<file path="src/rtl/hdmi_period_scheduler.sv">
// Delays the timing-generator pixel stream by 12 cycles and inserts the HDMI video preamble and
// leading guard band ahead of each active-video run. Fixed latency, no backpressure.
module hdmi_period_scheduler #(
  parameter bit HDMI_MODE = 1'b1
) (
  input  logic        clk,
  input  logic        rst,
  input  logic        de_in,
  input  logic        hsync_in,
  input  logic        vsync_in,
  input  logic [23:0] rgb_in,
  output logic        video_active,
  output logic [7:0]  data_ch0,
  output logic [7:0]  data_ch1,
  output logic [7:0]  data_ch2,
  output logic        c0_ch0,
  output logic        c1_ch0,
  output logic        c0_ch1,
  output logic        c1_ch1,
  output logic        c0_ch2,
  output logic        c1_ch2,
  output logic        guard_en,
  output logic [9:0]  guard_ch0,
  output logic [9:0]  guard_ch1,
  output logic [9:0]  guard_ch2,
  output logic        short_blank
);

  localparam int LATENCY      = 12;
  localparam int PREAMBLE_LEN = 8;
  localparam int GUARD_LEN    = 2;
  localparam int MIN_BLANK    = 12;
  // The output registers form the last delay stage.
  localparam int STAGES       = LATENCY - 1;

  typedef struct packed {
    logic        de;
    logic        hs;
    logic        vs;
    logic [23:0] rgb;
  } pix_t;

  typedef enum logic [2:0] {
    S_CONTROL,
    S_ARM,
    S_PREAMBLE,
    S_GUARD,
    S_VIDEO
  } state_t;

  pix_t       pipe [STAGES];
  pix_t       tail;
  logic [3:0] gap_cnt;
  logic       de_prev;
  logic       rise;
  logic       long_gap;
  logic       qualified;
  logic       unqualified;
  state_t     state;
  logic [2:0] cnt;

  assign tail        = pipe[STAGES-1];
  assign rise        = de_in && !de_prev;
  assign long_gap    = (gap_cnt >= 4'(MIN_BLANK));
  assign qualified   = HDMI_MODE && rise && long_gap;
  assign unqualified = HDMI_MODE && rise && !long_gap;

  assign c1_ch1    = 1'b0;
  assign c0_ch2    = 1'b0;
  assign c1_ch2    = 1'b0;
  assign guard_ch0 = 10'b1011001100;
  assign guard_ch1 = 10'b0100110011;
  assign guard_ch2 = 10'b1011001100;

  always_ff @(posedge clk) begin
    if (rst) begin
      for (int i = 0; i < STAGES; i++) pipe[i] <= '0;
      video_active <= 1'b0;
      data_ch0     <= '0;
      data_ch1     <= '0;
      data_ch2     <= '0;
      c0_ch0       <= 1'b0;
      c1_ch0       <= 1'b0;
    end else begin
      pipe[0] <= '{de: de_in, hs: hsync_in, vs: vsync_in, rgb: rgb_in};
      for (int i = 1; i < STAGES; i++) pipe[i] <= pipe[i-1];
      video_active <= tail.de;
      data_ch0     <= tail.de ? tail.rgb[7:0]   : 8'h00;
      data_ch1     <= tail.de ? tail.rgb[15:8]  : 8'h00;
      data_ch2     <= tail.de ? tail.rgb[23:16] : 8'h00;
      c0_ch0       <= tail.hs;
      c1_ch0       <= tail.vs;
    end
  end

  always_ff @(posedge clk) begin
    if (rst) begin
      gap_cnt     <= '0;
      de_prev     <= 1'b0;
      short_blank <= 1'b0;
    end else begin
      de_prev <= de_in;
      if (de_in)
        gap_cnt <= '0;
      else if (gap_cnt != 4'hF)
        gap_cnt <= gap_cnt + 4'd1;
      if (unqualified)
        short_blank <= 1'b1;
    end
  end

  // S_ARM spends the one cycle between the detected edge and the first preamble cycle.
  always_ff @(posedge clk) begin
    if (rst) begin
      state    <= S_CONTROL;
      cnt      <= '0;
      c0_ch1   <= 1'b0;
      guard_en <= 1'b0;
    end else begin
      guard_en <= (state == S_GUARD);
      case (state)
        S_CONTROL: begin
          if (qualified)
            state <= S_ARM;
        end
        S_ARM: begin
          state  <= S_PREAMBLE;
          c0_ch1 <= 1'b1;
          cnt    <= '0;
        end
        S_PREAMBLE: begin
          if (cnt == 3'(PREAMBLE_LEN - 1)) begin
            state  <= S_GUARD;
            c0_ch1 <= 1'b0;
            cnt    <= '0;
          end else begin
            cnt <= cnt + 3'd1;
          end
        end
        S_GUARD: begin
          if (cnt == 3'(GUARD_LEN - 1))
            state <= S_VIDEO;
          else
            cnt <= cnt + 3'd1;
        end
        S_VIDEO: begin
          // tail.de is what video_active shows next cycle.
          if (!tail.de)
            state <= S_CONTROL;
        end
        default: state <= S_CONTROL;
      endcase
    end
  end

endmodule

</file>
<file path="config.mk">
export PLATFORM = ihp-sg13g2
export DESIGN_NAME = hdmi_period_scheduler
export DESIGN_NICKNAME = d
export VERILOG_FILES = /design/src/rtl/hdmi_period_scheduler.sv
export SDC_FILE = /design/constraint.sdc
export NUM_CORES = 1
export LEC_CHECK = 0
export ABC_AREA = 0
export BUFFER_PORTS_ARGS = -buffer_cell sg13g2_buf_2
export CORE_MARGIN = 20
export CORE_UTILIZATION = 43
export DETAILED_ROUTE_END_ITERATION = 6
export PLACE_DENSITY = 0.72
export SYNTH_ARGS = -nofsm -noshare
export SYNTH_HDL_FRONTEND = slang
export SYNTH_SLANG_ARGS = --single-unit
</file>
<file path="constraint.sdc">
create_clock -name clk -period 1.75 [get_ports clk]
set_clock_uncertainty 0.1 [all_clocks]
set_input_delay 0.175 -clock clk [delete_from_list [all_inputs] [get_ports clk]]
set_output_delay 0.175 -clock clk [all_outputs]
set_load 0.005 [all_outputs]
</file>
<file path="ihp-sg13g2_excerpts/config.mk">
# Excerpt of ihp-sg13g2/config.mk
# A value set with ?= is a default, which the design's own settings replace.
export DONT_USE_CELLS += \
sg13g2_lgcp_1 \
sg13g2_sighold \
sg13g2_slgcp_1 \
sg13g2_dfrbp_2
export IO_PLACER_V ?= Metal2
export IO_PLACER_H ?= Metal3
export MIN_ROUTING_LAYER    ?= Metal2
export MAX_ROUTING_LAYER    ?= Metal5
</file>
<file path="ihp-sg13g2_excerpts/tech.lef">
# Excerpt of ihp-sg13g2/lef/sg13g2_tech.lef
LAYER Metal1
  TYPE ROUTING ;
  DIRECTION HORIZONTAL ;
  PITCH 0.42 ;
  WIDTH 0.16 ;
END Metal1
LAYER Metal2
  TYPE ROUTING ;
  DIRECTION VERTICAL ;
  PITCH 0.48 ;
  WIDTH 0.20 ;
END Metal2
LAYER Metal3
  TYPE ROUTING ;
  DIRECTION HORIZONTAL ;
  PITCH 0.42 ;
  WIDTH 0.20 ;
END Metal3
LAYER Metal4
  TYPE ROUTING ;
  DIRECTION VERTICAL ;
  PITCH 0.48 ;
  WIDTH 0.20 ;
END Metal4
LAYER Metal5
  TYPE ROUTING ;
  DIRECTION HORIZONTAL ;
  PITCH 0.42 ;
  WIDTH 0.20 ;
END Metal5
# Excerpt of ihp-sg13g2/lef/sg13g2_stdcell.lef
SITE CoreSite
  CLASS CORE ;
  SIZE 0.48 BY 3.78 ;
END CoreSite
</file>
<file path="ihp-sg13g2_excerpts/setRC.tcl">
# Excerpt of ihp-sg13g2/setRC.tcl
# kohm/um and pF/um, for estimates until the routed wires are extracted.
set_layer_rc -layer Metal2 -resistance 2.53519E-03 -capacitance 1.69121E-04
set_layer_rc -layer Metal3 -resistance 1.54329E-03 -capacitance 1.82832E-04
set_layer_rc -layer Metal4 -resistance 6.31424E-04 -capacitance 1.66454E-04
set_layer_rc -layer Metal5 -resistance 6.84051E-04 -capacitance 8.57431E-05
set_wire_rc -signal -resistance 2.07259E-03 -capacitance 1.73072E-04
set_wire_rc -clock -resistance 2.48603E-03 -capacitance 1.44812E-04
</file>
<file path="ihp-sg13g2_excerpts/cells.lib">
/* Parts of the Liberty data used for synthesis and timing (excerpt, values as in the source).
   Cells: for some kinds of gate, the type with the most instances after synthesis of the first run.
   It also covers part of the worst setup path after synthesis of the first run. Some of that path's
   arcs have their delay table, with only the index points near the path's slews and loads. Of an
   arc's conditions, only those that set its delay on the path are kept. Everything else is left
   out. */
/* ihp-sg13g2/lib/sg13g2_stdcell_typ_1p20V_25C.lib */
library (sg13g2_stdcell_typ_1p20V_25C) {
  delay_model : table_lookup;
  capacitive_load_unit (1,pf);
  leakage_power_unit : "1pW";
  time_unit : "1ns";
  voltage_unit : "1V";
  nom_temperature : 25;
  nom_voltage : 1.2;
  operating_conditions (sg13g2_stdcell_typ_1p20V_25C) {
    process : 1;
    temperature : 25;
    voltage : 1.2;
  }
  lu_table_template (TIMING_DELAY_7x7ds1) {
    variable_1 : input_net_transition;
    variable_2 : total_output_net_capacitance;
  }
  cell (sg13g2_a21oi_1) {
    area : 9.072;
    cell_leakage_power : 114.477;
    pin (Y) {
      direction : "output";
      function : "!((A1*A2)+B1)";
    }
    pin (A1) {
      direction : "input";
      capacitance : 0.00301392;
      rise_capacitance : 0.00298592;
      fall_capacitance : 0.00304192;
    }
    pin (A2) {
      direction : "input";
      capacitance : 0.00304949;
      rise_capacitance : 0.00309582;
      fall_capacitance : 0.00300316;
    }
    pin (B1) {
      direction : "input";
      capacitance : 0.00287829;
      rise_capacitance : 0.0029488;
      fall_capacitance : 0.00280779;
    }
  }
  cell (sg13g2_a221oi_1) {
    area : 14.5152;
    pin (Y) {
      direction : "output";
      function : "!((A1*A2)+(B1*B2)+C1)";
      timing () {
        related_pin : "A1";
        timing_sense : negative_unate;
        timing_type : combinational;
        when : "(A2 * B1 * !B2 * !C1)";
        cell_rise (TIMING_DELAY_7x7ds1) {
          index_1 ("0.0186, 0.0966");
          index_2 ("0.001, 0.0234, 0.039");
          values ( \
            "0.10679, 0.30735, 0.444921", \
            "0.135137, 0.3378, 0.475713" \
          );
        }
      }
    }
    pin (A1) {
      direction : "input";
      capacitance : 0.00296655;
      rise_capacitance : 0.00294125;
      fall_capacitance : 0.00299185;
    }
    pin (A2) {
      direction : "input";
      capacitance : 0.00300247;
      rise_capacitance : 0.00305076;
      fall_capacitance : 0.00295419;
    }
    pin (B1) {
      direction : "input";
      capacitance : 0.00292453;
      rise_capacitance : 0.00291621;
      fall_capacitance : 0.00293285;
    }
    pin (B2) {
      direction : "input";
      capacitance : 0.00302059;
      rise_capacitance : 0.00308525;
      fall_capacitance : 0.00295594;
    }
    pin (C1) {
      direction : "input";
      capacitance : 0.0028559;
      rise_capacitance : 0.00293337;
      fall_capacitance : 0.00277843;
    }
  }
  cell (sg13g2_and2_1) {
    area : 9.072;
    cell_leakage_power : 137.61;
    pin (X) {
      direction : "output";
      function : "(A*B)";
    }
    pin (A) {
      direction : "input";
      capacitance : 0.00254256;
      rise_capacitance : 0.00254437;
      fall_capacitance : 0.00254074;
    }
    pin (B) {
      direction : "input";
      capacitance : 0.00253612;
      rise_capacitance : 0.0025895;
      fall_capacitance : 0.00248274;
    }
  }
  cell (sg13g2_buf_1) {
    area : 7.2576;
    cell_leakage_power : 110.317;
    pin (X) {
      direction : "output";
      function : "A";
    }
    pin (A) {
      direction : "input";
      capacitance : 0.00226339;
      rise_capacitance : 0.00229273;
      fall_capacitance : 0.00223405;
    }
  }
  cell (sg13g2_dfrbpq_1) {
    area : 48.9888;
    cell_leakage_power : 510.516;
    pin (Q) {
      direction : "output";
      function : "IQ";
      timing () {
        related_pin : "CLK";
        timing_sense : non_unate;
        timing_type : rising_edge;
        cell_fall (TIMING_DELAY_7x7ds1) {
          index_1 ("0.0186, 0.0966");
          index_2 ("0.001, 0.0234, 0.039");
          values ( \
            "0.154285, 0.209118, 0.243731", \
            "0.191894, 0.246853, 0.281603" \
          );
        }
      }
    }
    pin (CLK) {
      direction : "input";
      capacitance : 0.00276968;
      rise_capacitance : 0.00296935;
      fall_capacitance : 0.00253673;
    }
    pin (D) {
      direction : "input";
      capacitance : 0.00141962;
      rise_capacitance : 0.00140953;
      fall_capacitance : 0.00142972;
    }
    pin (RESET_B) {
      direction : "input";
      capacitance : 0.00508666;
      rise_capacitance : 0.00509659;
      fall_capacitance : 0.00507838;
    }
    ff (IQ,IQN) {
      clear : "RESET_B'";
      clocked_on : "CLK";
      next_state : "D";
    }
  }
  cell (sg13g2_nand3_1) {
    area : 9.072;
    pin (Y) {
      direction : "output";
      function : "!(A*B*C)";
      timing () {
        related_pin : "C";
        timing_sense : negative_unate;
        timing_type : combinational;
        cell_fall (TIMING_DELAY_7x7ds1) {
          index_1 ("0.0966, 0.174, 0.3294");
          index_2 ("0.001, 0.0234");
          values ( \
            "0.0828929, 0.223763", \
            "0.099889, 0.250183", \
            "0.123249, 0.295429" \
          );
        }
      }
    }
    pin (A) {
      direction : "input";
      capacitance : 0.00287977;
      rise_capacitance : 0.00291574;
      fall_capacitance : 0.0028438;
    }
    pin (B) {
      direction : "input";
      capacitance : 0.00300949;
      rise_capacitance : 0.00311491;
      fall_capacitance : 0.00290407;
    }
    pin (C) {
      direction : "input";
      capacitance : 0.00297917;
      rise_capacitance : 0.00310025;
      fall_capacitance : 0.00285809;
    }
  }
  cell (sg13g2_nor2b_1) {
    area : 9.072;
    cell_leakage_power : 130.258;
    pin (Y) {
      direction : "output";
      function : "!(A+!B_N)";
    }
    pin (A) {
      direction : "input";
      capacitance : 0.00292348;
      rise_capacitance : 0.00299738;
      fall_capacitance : 0.00284958;
    }
    pin (B_N) {
      direction : "input";
      capacitance : 0.00226593;
      rise_capacitance : 0.00229613;
      fall_capacitance : 0.00223574;
    }
  }
  cell (sg13g2_o21ai_1) {
    area : 9.072;
    pin (Y) {
      direction : "output";
      function : "!((A1+A2)*B1)";
      timing () {
        related_pin : "A2";
        timing_sense : negative_unate;
        timing_type : combinational;
        cell_rise (TIMING_DELAY_7x7ds1) {
          index_1 ("0.0186, 0.0966");
          index_2 ("0.001, 0.0234");
          values ( \
            "0.0584838, 0.216364", \
            "0.0878974, 0.251992" \
          );
        }
      }
    }
    pin (A1) {
      direction : "input";
      capacitance : 0.00337155;
      rise_capacitance : 0.00346418;
      fall_capacitance : 0.00327892;
    }
    pin (A2) {
      direction : "input";
      capacitance : 0.0033406;
      rise_capacitance : 0.00352754;
      fall_capacitance : 0.00315366;
    }
    pin (B1) {
      direction : "input";
      capacitance : 0.00320963;
      rise_capacitance : 0.00329962;
      fall_capacitance : 0.00311964;
    }
  }
}
</file>
Cells and area after synthesis of the first run, for the excerpt's cell types:

Instances and area
* dfrbpq_1: number 337, total area 16509.2 sq um
* nor2b_1: number 300, total area 2721.6 sq um
* buf_1: number 52, total area 377.4 sq um
* and2_1: number 26, total area 235.9 sq um
* a21oi_1: number 10, total area 90.7 sq um
* o21ai_1: number 6, total area 54.4 sq um
* nand3_1: number 3, total area 27.2 sq um
* a221oi_1: number 1, total area 14.5 sq um
* types not in the excerpt (18): number 64, total area 642.3 sq um
* all cells: number 799, total area 20673.3 sq um

Cell delays on the worst setup path before layout of the first run:

Ideal clock, no wire load.

* path kind: reg2reg
* clock arrival at the launching flip-flop: 0.0000 ns

Arc by arc
* dfrbpq_1: timing arc CLK -> Q, transitions rise -> fall, slew at the input 0.0000 ns, load capacitance 0.0168 pF, arc delay 0.1839 ns, arrival at the output 0.1839 ns
* buf_16: timing arc A -> X, transitions fall -> fall, slew at the input 0.0597 ns, load capacitance 0.0199 pF, arc delay 0.0860 ns, arrival at the output 0.2699 ns
* nand2b_2: timing arc A_N -> Y, transitions fall -> fall, slew at the input 0.0212 ns, load capacitance 0.0092 pF, arc delay 0.1042 ns, arrival at the output 0.3741 ns
* o21ai_1: timing arc A2 -> Y, transitions fall -> rise, slew at the input 0.0434 ns, load capacitance 0.0088 pF, arc delay 0.1233 ns, arrival at the output 0.4974 ns
* nand3_1: timing arc C -> Y, transitions rise -> fall, slew at the input 0.1243 ns, load capacitance 0.0030 pF, arc delay 0.1018 ns, arrival at the output 0.5992 ns
* a221oi_1: timing arc A1 -> Y, transitions fall -> rise, slew at the input 0.0574 ns, load capacitance 0.0014 pF, arc delay 0.1246 ns, arrival at the output 0.7238 ns

* data arrival time: 0.7238 ns
* required time: 1.5122 ns
* path slack: 0.7884 ns

==> key figures, run 1 <==
Run status
  • Status: finished, final reports clean

Synthesis
  • Leading post-synthesis cells by cell area: dfrbpq_1, nor2b_1, buf_1
  • Dominant synthesized flop cell: dfrbpq_1
  • Share of the synthesized area in the top cell type: 0.799
  • Syn Std Cell Area: 20700 µm²
  • Cells after synthesis: 799
  • Commonest cells in the synthesized netlist: dfrbpq_1, nor2b_1, buf_1
  • Seq/Total Area, Yosys: 0.799
  • Synth warnings: 1
  • Flops & latches, synth: 337
  • Avg Inst Size Synth: 25.9 µm²
  • Cell variety after synth: 26
  • Most common cell in the netlist: dfrbpq_1
  • Post-synth top area cell: dfrbpq_1

Layout
  • Area Growth Syn to Fin: 28.3%
  • Design Area, Final: 26500 µm²
  • Nets: 1316
  • Diode count: 0
  • Fin cells: 1292
  • Share of layout cells above drive strength 1: 0.0944

Setup path
  • CP startpoint kind: flop
  • Worst Setup End Kind: flop
  • Setup slack, reg-to-reg: 600 ps
  • Crit path DAT: 1220 ps
  • Reg2reg path depth: 5
  • Critical path class: reg -> reg
  • Required time of the worst setup path: 1810 ps
  • Worst r2r src: state[0]$_SDFFE_PP0P_
  • CP endpoint: state[0]$_SDFFE_PP0P_
  • Worst Path Max Fanout: 8
  • Setup crit start: state[0]$_SDFFE_PP0P_
  • Worst R2R End: state[0]$_SDFFE_PP0P_

Clocking
  • Clock Path Buffers: 3
  • Root buf cell: buf_8
  • Clock Pin Slew Worst Setup and Hold Paths: 30 ps
  • Setup repair bufs after CTS: 0
  • CTS sink cnt: 337
  • H-tree levels: 3
  • Post-CTS sizing: 0
  • Num CTS Buffers: 52
  • Clock latency on the worst-skew pair: 310 ps
  • TritonCTS clock tree: done

STA
  • Worst-case hold slack: 75.6 ps
  • FMAX: 866 MHz
  • RSZ-0062 raised after global routing: false
  • Worst Tran Pin Value: 224 ps
  • Relative slew slack: 0.911
  • Final slew viol count: 0
  • Max-fanout violation count: 0
  • Final hold violations: 0
  • TNS Setup: 0 ps
  • Final period utilization: 0.660
  • Final setup viols: 0
  • Final Critical Period: 1150 ps

Route
  • Pre-Repair DR Iteration Count: 4
  • Metal2 WL: 12.0 mm
  • Via density: 3.88
  • Via Count: 5010
  • Metal4 wire length: 32 µm
  • 1st-iter DRT viols: 130
  • Metal3 routed WL: 6.59 mm
  • DRC Markers: 0
  • Post-route ant nets: 0
  • Avg WL per Cell: 14.4 µm
  • Wirelength, routed: 18.6 mm

Placement
  • Post-DP Area: 23600 µm²
  • Detail Placement HPWL: 12.8 mm
  • Port Buffers: 58
  • GP Congestion: 0.515
  • Placed cells: 1206

Worst hold path
  • Min-delay worst type: in -> reg

Pwr
  • Leakage: 1470 nW
  • Max VDD drop: 5400 µV
  • Power Dens Cells: 653 nW/µm²

Floorplan
  • Die width: 259 µm
  • Height of the chip: 259 µm
  • Tap Cells: 0
  • Cell Rows: 57
  • # IOs: 92
  • Initial Utilization: 0.438
  • Die area: 67200 µm²
  • Core area: 47200 µm²

Global route
  • Initial antenna violation count: 0
  • Total gr overflow: 0
  • Largest net degree at the start of global routing: 9
  • Total GRT Usage: 0.0375
  • Via count of the first global-routing pass: 5159
  • First-pass GRT wire length: 31.1 mm

Run
  • Max Cap Viol: 0
-- per-layer routing --
metal,GRT usage,up-vias,share of wire
Metal5,0,-,0
Metal4,0,0,0.0017
Metal3,0.0524,12,0.35
Metal2,0.103,1662,0.64
Metal1,-,3336,-
-- state kept, by name, summed over array words and instances (netlist names), 3 cells and up --
| signal | count |
|---|---|
| cnt | 3 |
| data_ch0 | 8 |
| data_ch1 | 8 |
| data_ch2 | 8 |
| gap_cnt | 4 |
| pipe | 297 |
| state | 3 |
-- placed cells by master, fill, tap and decap left out, types with 2 or more instances in the layout --
| cell | instances |
|---|---|
| inv_1 | 6 |
| buf_2 | 61 |
| buf_1 | 51 |
| nand4_1 | 2 |
| nor3_1 | 8 |
| nor2_1 | 13 |
| buf_16 | 49 |
| or2_1 | 2 |
| nand3_1 | 3 |
| nand2_1 | 2 |
| buf_4 | 2 |
| buf_8 | 9 |
| dfrbpq_1 | 337 |
| and2_1 | 26 |
| o21ai_1 | 6 |
| a21oi_1 | 10 |
| nor2b_1 | 300 |
| dlygate4sd3_1 | 27 |
| tiehi | 352 |
| tielo | 18 |
-- critical path: stages, from the launching register on --
cell and delay, ps:
dfrbpq_1 190, buf_1 160, nand2b_2 90, o21ai_1 180, nand3_1 150, a221oi_1 150
-- repair_timing --
action | 4_1_cts | 5_1_grt
hold endpoints to repair | 31 | 0
hold buffers | 27 | 0
endpoints found under the setup margin | 0 | 0
-- metrics by stage --
stage | util | power (mW) | setup slack (ps)
final | 0.562 | 17.3 | 595
after global routing | 0.562 | 17.8 | 488
after detailed placement | 0.501 | 10.9 | 516
after CTS | 0.562 | 17.4 | 614
after global placement | 0.501 | 10.9 | 544
after floorplan | - | 10.8 | 788
-- kinds of logic after synthesis --
group                  count (synthesis)  share of synthesized area
AND/OR/NAND/NOR                      362                      0.159
flip-flops                           337                      0.799
buffers and inverters                 80                     0.0334
AO/OA/AOI/OAI                         17                    0.00772
other                                  2                   0.000702
multiplexers                           1                   0.000878
-- area by class of cell --
class	count	area (µm²)
Fill cell	2326	20600
Clock buffer	58	2430
Inverter	5	27.2
Clock inverter	1	5.44
Multi-Input combinational cell	380	3460
Tie cell	370	2690
Timing Repair Buffer	141	1390
Sequential cell	337	16500
-- where the power goes --
part           switching (mW)  internal, mW  total, mW
Combinational           0.174         0.119      0.293
Clock                    2.04          4.42       6.46
Sequential             0.0127          10.5       10.6
-- how the worst min path moves through the flow --
stage | start | end | slack, ps | cells after the start
2_1_floorplan | pipe[10][0]$_SDFF_PP0_ | data_ch0[0]$_SDFF_PP0_ | 140 | 1
4_1_cts | rst | pipe[10][24]$_SDFF_PP0_ | 70 | 3
6_report | rst | pipe[10][24]$_SDFF_PP0_ | 80 | 3
3_3_place_gp | pipe[10][4]$_SDFF_PP0_ | data_ch0[4]$_SDFF_PP0_ | 150 | 1
5_1_grt | rst | pipe[10][24]$_SDFF_PP0_ | 60 | 3
3_5_place_dp | pipe[10][4]$_SDFF_PP0_ | data_ch0[4]$_SDFF_PP0_ | 150 | 1
Power figures use the tool's default switching activity.
==> run 2: changes to the inputs <==
Clock period 1.75 ns to 1.08 ns, I/O delays scaled along.
==> run 2 against run 1 <==
Register-to-register slack worse by 540 ps. Worst setup slack got worse by 540 ps. Global-route usage barely moved. Largest power group unchanged. First-iteration DRC count grew 38%. Clock power grew 63%. Via count is essentially flat. Design area grew 0.94%. Critical endpoint is now c0_ch1$_SDFFE_PP0P_. Critical path depth unchanged.
==> key figures, run 2 (synthesis results as in run 1) <==
Setup path
  • Crit path DAT: 1120 ps (-100 ps)
  • Required time of the worst setup path: 1170 ps (-640 ps)
  • Slowest cell on the critical path: dfrbpq_1
  • Critical path class: reg -> reg
  • CP max stage delay: 220 ps (+30 ps)
  • CP delay by family, top: simple AND/OR/NAND/NOR gates
  • Worst Setup End Kind: flop
  • CP startpoint kind: flop
  • Worst r2r src: cnt[2]$_SDFFE_PP0P_
  • Worst Path Max Fanout: 7 (-1)
  • Crit path cell chain: nand2b_2 > o21ai_1 > buf_1 > and4_1 > nor4_1
  • Buffer and inverter count on the worst path: 1 (unchanged)
  • Setup slack, reg-to-reg: 60 ps (-540 ps)
  • Setup crit start: cnt[2]$_SDFFE_PP0P_

STA
  • Worst-case hold slack: 152 ps (+76.5 ps)
  • Final Critical Period: 1020 ps (-130 ps)
  • Final period utilization: 0.949 (+0.289)
  • Final hold violations: 0 (unchanged)
  • RSZ-0062 raised after global routing: false
  • FMAX: 976 MHz (+13%)
  • TNS Setup: 0 ps (unchanged)
  • Final setup viols: 0 (unchanged)
  • Max-fanout violation count: 0 (unchanged)
  • Relative slew slack: 0.927 (+0.0163)
  • Final slew viol count: 0 (unchanged)
  • Worst Tran Pin Value: 183 ps (-40.9 ps)

Layout
  • Most common cell after layout, fill and taps aside: tiehi
  • Largest register FFs: 297 (unchanged)
  • Share of layout cells above drive strength 1: 0.103 (+0.00847)
  • Nets: 1336 (+1.5%)
  • Diode count: 0 (unchanged)
  • Commonest cells after routing, fill and taps aside: tiehi, dfrbpq_1, nor2b_1
  • Area Growth Syn to Fin: 29.5%
  • Biggest register: pipe

Floorplan
  • Core area: 47200 µm² (unchanged)
  • Cell Rows: 57 (unchanged)
  • Height of the chip: 259 µm (unchanged)
  • Tap Cells: 0 (unchanged)
  • Initial Utilization: 0.438 (unchanged)
  • Die area: 67200 µm² (unchanged)
  • Die width: 259 µm (unchanged)
  • # IOs: 92 (unchanged)

Global route
  • Initial antenna violation count: 0 (unchanged)
  • Total gr overflow: 0 (unchanged)
  • Total GRT Usage: 0.0374 (-0.000127)
  • Largest net degree at the start of global routing: 9 (unchanged)
  • Metal2 usage in global routing: 0.104 (+0.000704)
  • First-pass GRT wire length: 31.0 mm (-0.35%)
  • Via count of the first global-routing pass: 5270 (+2.2%)
  • Metal3 Use GR: 0.0513 (-0.00115)
  • Gr busiest metal: Metal2
  • GR Util Metal4: 0.000192 (+0.000192)

Route
  • Wirelength, routed: 18.2 mm (-2.3%)
  • Post-route ant nets: 0 (unchanged)
  • DRC Markers: 0 (unchanged)
  • Pre-Repair DR Iteration Count: 4 (unchanged)
  • Avg WL per Cell: 13.9 µm (-3.8%)
  • Via density: 3.82 (-1.4%)
  • 1st-iter DRT viols: 180 (+38%)
  • Via Count: 5015 (+0.10%)

Pwr
  • Max VDD drop: 11400 µV (+110%)
  • Switching share of power: 0.129 (about the same)
  • Gate power share: 0.018 (about the same)
  • Power share of the sequential group: 0.609 (about the same)
  • P_sw: 3.61 mW (+62%)
  • Int Power: 24.5 mW (+62%)
  • Leakage: 1450 nW (-0.97%)
  • Clock share of power: 0.373 (about the same)
  • Power Dens Cells: 1050 nW/µm² (+61%)

Run
  • Max Cap Viol: 0 (unchanged)

Clocking
  • Num CTS Buffers: 52 (unchanged)
  • Clock latency on the worst-skew pair: 310 ps (about the same)
  • TritonCTS clock tree: done
  • Clock Pin Slew Worst Setup and Hold Paths: 30 ps (about the same)
  • Root buf cell: buf_8
  • Clock Path Buffers: 3 (unchanged)
  • CTS sink cnt: 337 (unchanged)
  • H-tree levels: 3 (unchanged)

Placement
  • GP Congestion: 0.512 (-0.51%)
  • Detail Placement HPWL: 12.3 mm (-4.0%)
  • Port Buffers: 58 (unchanged)

Run status
  • Status: finished, final reports clean

Worst hold path
  • Min-delay worst type: reg -> reg
  • Hold Crit Start: pipe[10][19]$_SDFF_PP0_
==> run 2: cell count changes in the layout (fill, tap and decap cells not counted), sizes merged <==
cell and change:
buf +19, dlygate4sd3 +1
==> run 2: stage by stage <==
step                 util  instances  instance area [µm²]  setup WS [ps]  power (mW)
floorplan               -       1167                23300            118        17.6
global placement    0.506       1224                23900            136        17.6
detailed placement  0.506       1224                23900           54.9        17.7
CTS                 0.567       1311                26700           43.8        28.3
global route        0.568       1312                26800           10.7        28.8
finish              0.568       1312                26800           55.2        28.1
==> run 2: layout make-up <==
class / instances / area (µm²)
clock buffer: 58 / 2430
clock inverter: 1 / 5.44
fill: 2330 / 20400
inverter: 5 / 27.2
multi-input combinational: 380 / 3470
sequential: 337 / 16500
tie: 370 / 2690
timing repair buffer: 161 / 1640
==> run 2: what timing repair did <==
action	in CTS	in global routing
gates resized for setup	0	2
hold endpoints to repair	37	0
setup buffers	0	1
hold buffers	28	0
endpoints found under the setup margin	0	9
==> run 2: path summary, 6_finish.rpt <==
check                           endpoint  depth (start not counted)
hold / removal    data_ch2[3]$_SDFF_PP0_                          1
setup / recovery     c0_ch1$_SDFFE_PP0P_                          5
hold reg to reg   data_ch2[3]$_SDFF_PP0_                          1
setup reg to reg     c0_ch1$_SDFFE_PP0P_                          5
==> run 2: power groups by stage <==
stage                     Clock (mW)  Sequential, mW  Combinational (mW)
final                           10.5            17.1               0.501
after global routing            11.1            17.1               0.576
after CTS                       10.7            17.1               0.478
after detailed placement           0            17.2               0.416
after global placement             0            17.2               0.409
after floorplan                    0            17.2               0.335
==> run 2: metal layers <==
layer,vias to the layer above,wire length (µm),part of all wire
Metal5,-,0,0
Metal4,0,114,0.0063
Metal3,26,6110,0.34
Metal2,1626,12000,0.66
Metal1,3363,-,-
==> run 3: changes to the inputs <==
Settings changed: ABC_AREA 0 to 1, CORE_MARGIN 20 to default, CTS_BUF_LIST from default to sg13g2_buf_8.
==> run 3 against run 2 <==
First-iteration DRC count is 7.2% lower. Via count down 0.66%. Clock power down 36%. Sequential cell count is the same. Critical path type is now in -> reg. Global-route usage is 0.15 points higher. Core utilization decreased by 2.2 points. Worst setup slack improved by 39 ps. Highest routed layer unchanged.
==> key figures, run 3 <==
Run status
  • Status: finished, final reports clean

Global route
  • Largest net degree at the start of global routing: 9 (unchanged)
  • First-pass GRT wire length: 30.9 mm (-0.56%)
  • Via count of the first global-routing pass: 5254 (-0.30%)
  • Total gr overflow: 0 (unchanged)
  • Initial antenna violation count: 0 (unchanged)
  • Total GRT Usage: 0.0389 (+0.00150)

Layout
  • Share of layout cells above drive strength 1: 0.118 (+0.0149)
  • Fill count: 2469 (+6.0%)
  • Biggest register: pipe
  • Area Growth Syn to Fin: 24.2%
  • Largest register FFs: 297 (unchanged)
  • Diode count: 0 (unchanged)
  • Register Area: 16500 µm² (about the same)
  • Nets: 1340 (+0.30%)
  • Fin cells: 1316 (+0.30%)
  • Most common cell after layout, fill and taps aside: tiehi
  • Commonest cells after routing, fill and taps aside: tiehi, dfrbpq_1, nor2b_1
  • Area occupied by multi-input gates: 3460 µm² (-0.21%)
  • Design Area, Final: 25700 µm² (-3.8%)

Placement
  • GP Congestion: 0.496 (-3.2%)
  • Detail Placement HPWL: 12.4 mm (+0.67%)
  • Placed cells: 1229 (+0.41%)
  • Post-DP Area: 23900 µm² (+0.26%)
  • Port Buffers: 58 (unchanged)

Worst hold path
  • Worst Hold Path EP: pipe[4][21]$_SDFF_PP0_
  • Hold Crit Start: pipe[3][21]$_SDFF_PP0_
  • Worst Hold Depth: 1 (unchanged)
  • Min-delay worst type: reg -> reg

Clocking
  • Clock Pin Slew Worst Setup and Hold Paths: 30 ps (about the same)
  • CTS sink cnt: 337 (unchanged)
  • Root buf cell: buf_8
  • Clock latency on the worst-skew pair: 290 ps (-20 ps)
  • Num CTS Buffers: 52 (unchanged)
  • Clock Path Buffers: 3 (unchanged)
  • TritonCTS clock tree: done
  • H-tree levels: 3 (unchanged)

Route
  • Wirelength, routed: 18.2 mm (about the same)
  • Post-route ant nets: 0 (unchanged)
  • Pre-Repair DR Iteration Count: 4 (unchanged)
  • Via Count: 4982 (-0.66%)
  • 1st-iter DRT viols: 167 (-7.2%)
  • DRC Markers: 0 (unchanged)
  • Via density: 3.79 (-0.96%)
  • Avg WL per Cell: 13.9 µm (-0.25%)

Synthesis
  • Share of the synthesized area in the top cell type: 0.797 (-0.00168)
  • Cell variety after synth: 22 (-15%)
  • Leading post-synthesis cells by cell area: dfrbpq_1, nor2b_1, buf_1
  • Syn Std Cell Area: 20700 µm² (+0.21%)
  • Cells after synthesis: 805 (+0.75%)
  • Dominant synthesized flop cell: dfrbpq_1
  • Seq/Total Area, Yosys: 0.797 (-0.00168)
  • Flops & latches, synth: 337 (unchanged)
  • Avg Inst Size Synth: 25.7 µm² (-0.54%)
  • Post-synth top area cell: dfrbpq_1
  • Most common cell in the netlist: dfrbpq_1
  • Synth warnings: 1 (unchanged)
  • Commonest cells in the synthesized netlist: dfrbpq_1, nor2b_1, buf_1

STA
  • Final period utilization: 0.913 (-0.0359)
  • Final setup viols: 0 (unchanged)
  • TNS Setup: 0 ps (unchanged)
  • Final slew viol count: 0 (unchanged)
  • Final hold violations: 0 (unchanged)
  • RSZ-0062 raised after global routing: false
  • Worst Tran Pin Value: 168 ps (-14.5 ps)
  • FMAX: 1010 MHz (+3.9%)
  • Final Critical Period: 986 ps (-38.7 ps)
  • Relative slew slack: 0.933 (+0.00577)
  • Max-fanout violation count: 0 (unchanged)

Setup path
  • Worst Setup End Kind: flop
  • CP most frequent cell: buf_2
  • CP max stage delay: 360 ps (+140 ps)
  • Required time of the worst setup path: 1140 ps (-30 ps)
  • Setup crit start: rst
  • Worst Path Max Fanout: 8 (+1)
  • Worst R2R End: cnt[2]$_SDFFE_PP0P_
  • Crit path cell chain: dlygate4sd3_1 > buf_2 > buf_8 > buf_2 > buf_1 > nor2b_1
  • Worst r2r src: state[1]$_SDFFE_PP0P_
  • Slowest cell on the critical path: dlygate4sd3_1
  • Critical path class: in -> reg
  • Setup slack, reg-to-reg: 100 ps (+40 ps)
  • CP startpoint kind: input pin
  • Crit path DAT: 1040 ps (-80 ps)
  • Reg2reg path depth: 7 (+2)

Floorplan
  • Tap Cells: 0 (unchanged)
  • Die width: 254 µm (-1.8%)
  • Cell Rows: 57 (unchanged)
  • Core area: 47200 µm² (unchanged)
  • Die area: 64800 µm² (-3.6%)
  • # IOs: 92 (unchanged)
  • Height of the chip: 254 µm (-1.8%)
  • Initial Utilization: 0.439 (+0.000923)

Pwr
  • Switching share of power: 0.136 (+0.00720)
  • Power share of the sequential group: 0.695 (+0.086)
  • Gate power share: 0.036 (+0.018)
  • Int Power: 21.4 mW (-12%)
  • Leakage: 1470 nW (+1.5%)
  • Clock share of power: 0.269 (-0.104)
  • Power Dens Cells: 964 nW/µm² (-8.1%)
  • Max VDD drop: 9960 µV (-13%)
  • P_sw: 3.37 mW (-6.7%)

Run
  • Max Cap Viol: 0 (unchanged)
==> run 3: worst max path at each step <==
stage	cells past startpoint	endpoint
final	6	pipe[1][14]$_SDFF_PP0_
after global routing	6	state[2]$_SDFFE_PP0P_
after CTS	7	pipe[4][11]$_SDFF_PP0_
after detailed placement	7	cnt[2]$_SDFFE_PP0P_
after global placement	4	pipe[1][26]$_SDFF_PP0_
after floorplan	7	cnt[1]$_SDFFE_PP0P_
==> run 3: what timing repair did <==
action / CTS / global route
endpoints found under the setup margin: 0 / 1
hold buffers: 28 / 0
hold endpoints to repair: 34 / 0
setup buffers: 0 / 0
resized for setup: 0 / 1
==> run 3: critical path, delay by kind of cell <==
| kind | cells | cell delay, ps |
|---|---|---|
| buffers and inverters | 5 | 840 |
| and+or+nand+nor | 1 | 90 |
==> run 3: area by class of cell <==
| type | instances | share of cell area |
|---|---|---|
| clock inverters | 2 | 0.000916 |
| repair buffers | 154 | 0.0625 |
| multi-input cells | 380 | 0.134 |
| inverters | 16 | 0.00416 |
| flip-flops and latches | 337 | 0.641 |
| clock buffers | 57 | 0.0522 |
| tie cells | 370 | 0.104 |
==> run 3: cell families (layout without fill, tap and decap cells) <==
| kind of cell | count (synthesis) | after routing | share of synthesized area |
|---|---|---|---|
| DFF | 337 | 337 | 0.797 |
| AOI/OAI and AO/OA | 16 | 16 | 0.00727 |
| other | 2 | 370 | 0.000701 |
| and+or+nand+nor | 364 | 364 | 0.160 |
| buffers and inverters | 86 | 229 | 0.0355 |
==> run 3: stage by stage <==
step / hold WS (ps) / total power, mW / util / setup WS, ps
6_report: 152 / 24.8 / 0.546 / 93.9
5_1_grt: 150 / 25.6 / 0.546 / 15.7
4_1_cts: 153 / 25.0 / 0.546 / 91.2
3_5_place_dp: 148 / 18.2 / 0.507 / 114
3_3_place_gp: 147 / 18.2 / 0.507 / 144
2_1_floorplan: 98.1 / 18.0 / - / 213
==> run 3: power groups by stage <==
stage          logic, mW  registers, mW  clock network, mW
5_1_grt             1.01           17.2               7.32
3_5_place_dp       0.803           17.4                  0
3_3_place_gp       0.772           17.4                  0
6_report           0.887           17.2               6.68
4_1_cts            0.867           17.2               6.89
2_1_floorplan      0.658           17.4                  0
==> run 3: layer usage <==
metal	wire length, µm	GRT usage	up-vias
Metal1	-	-	3368
Metal2	12000	0.106	1601
Metal3	6180	0.0550	13
Metal4	59	0	0
Metal5	0	0	-
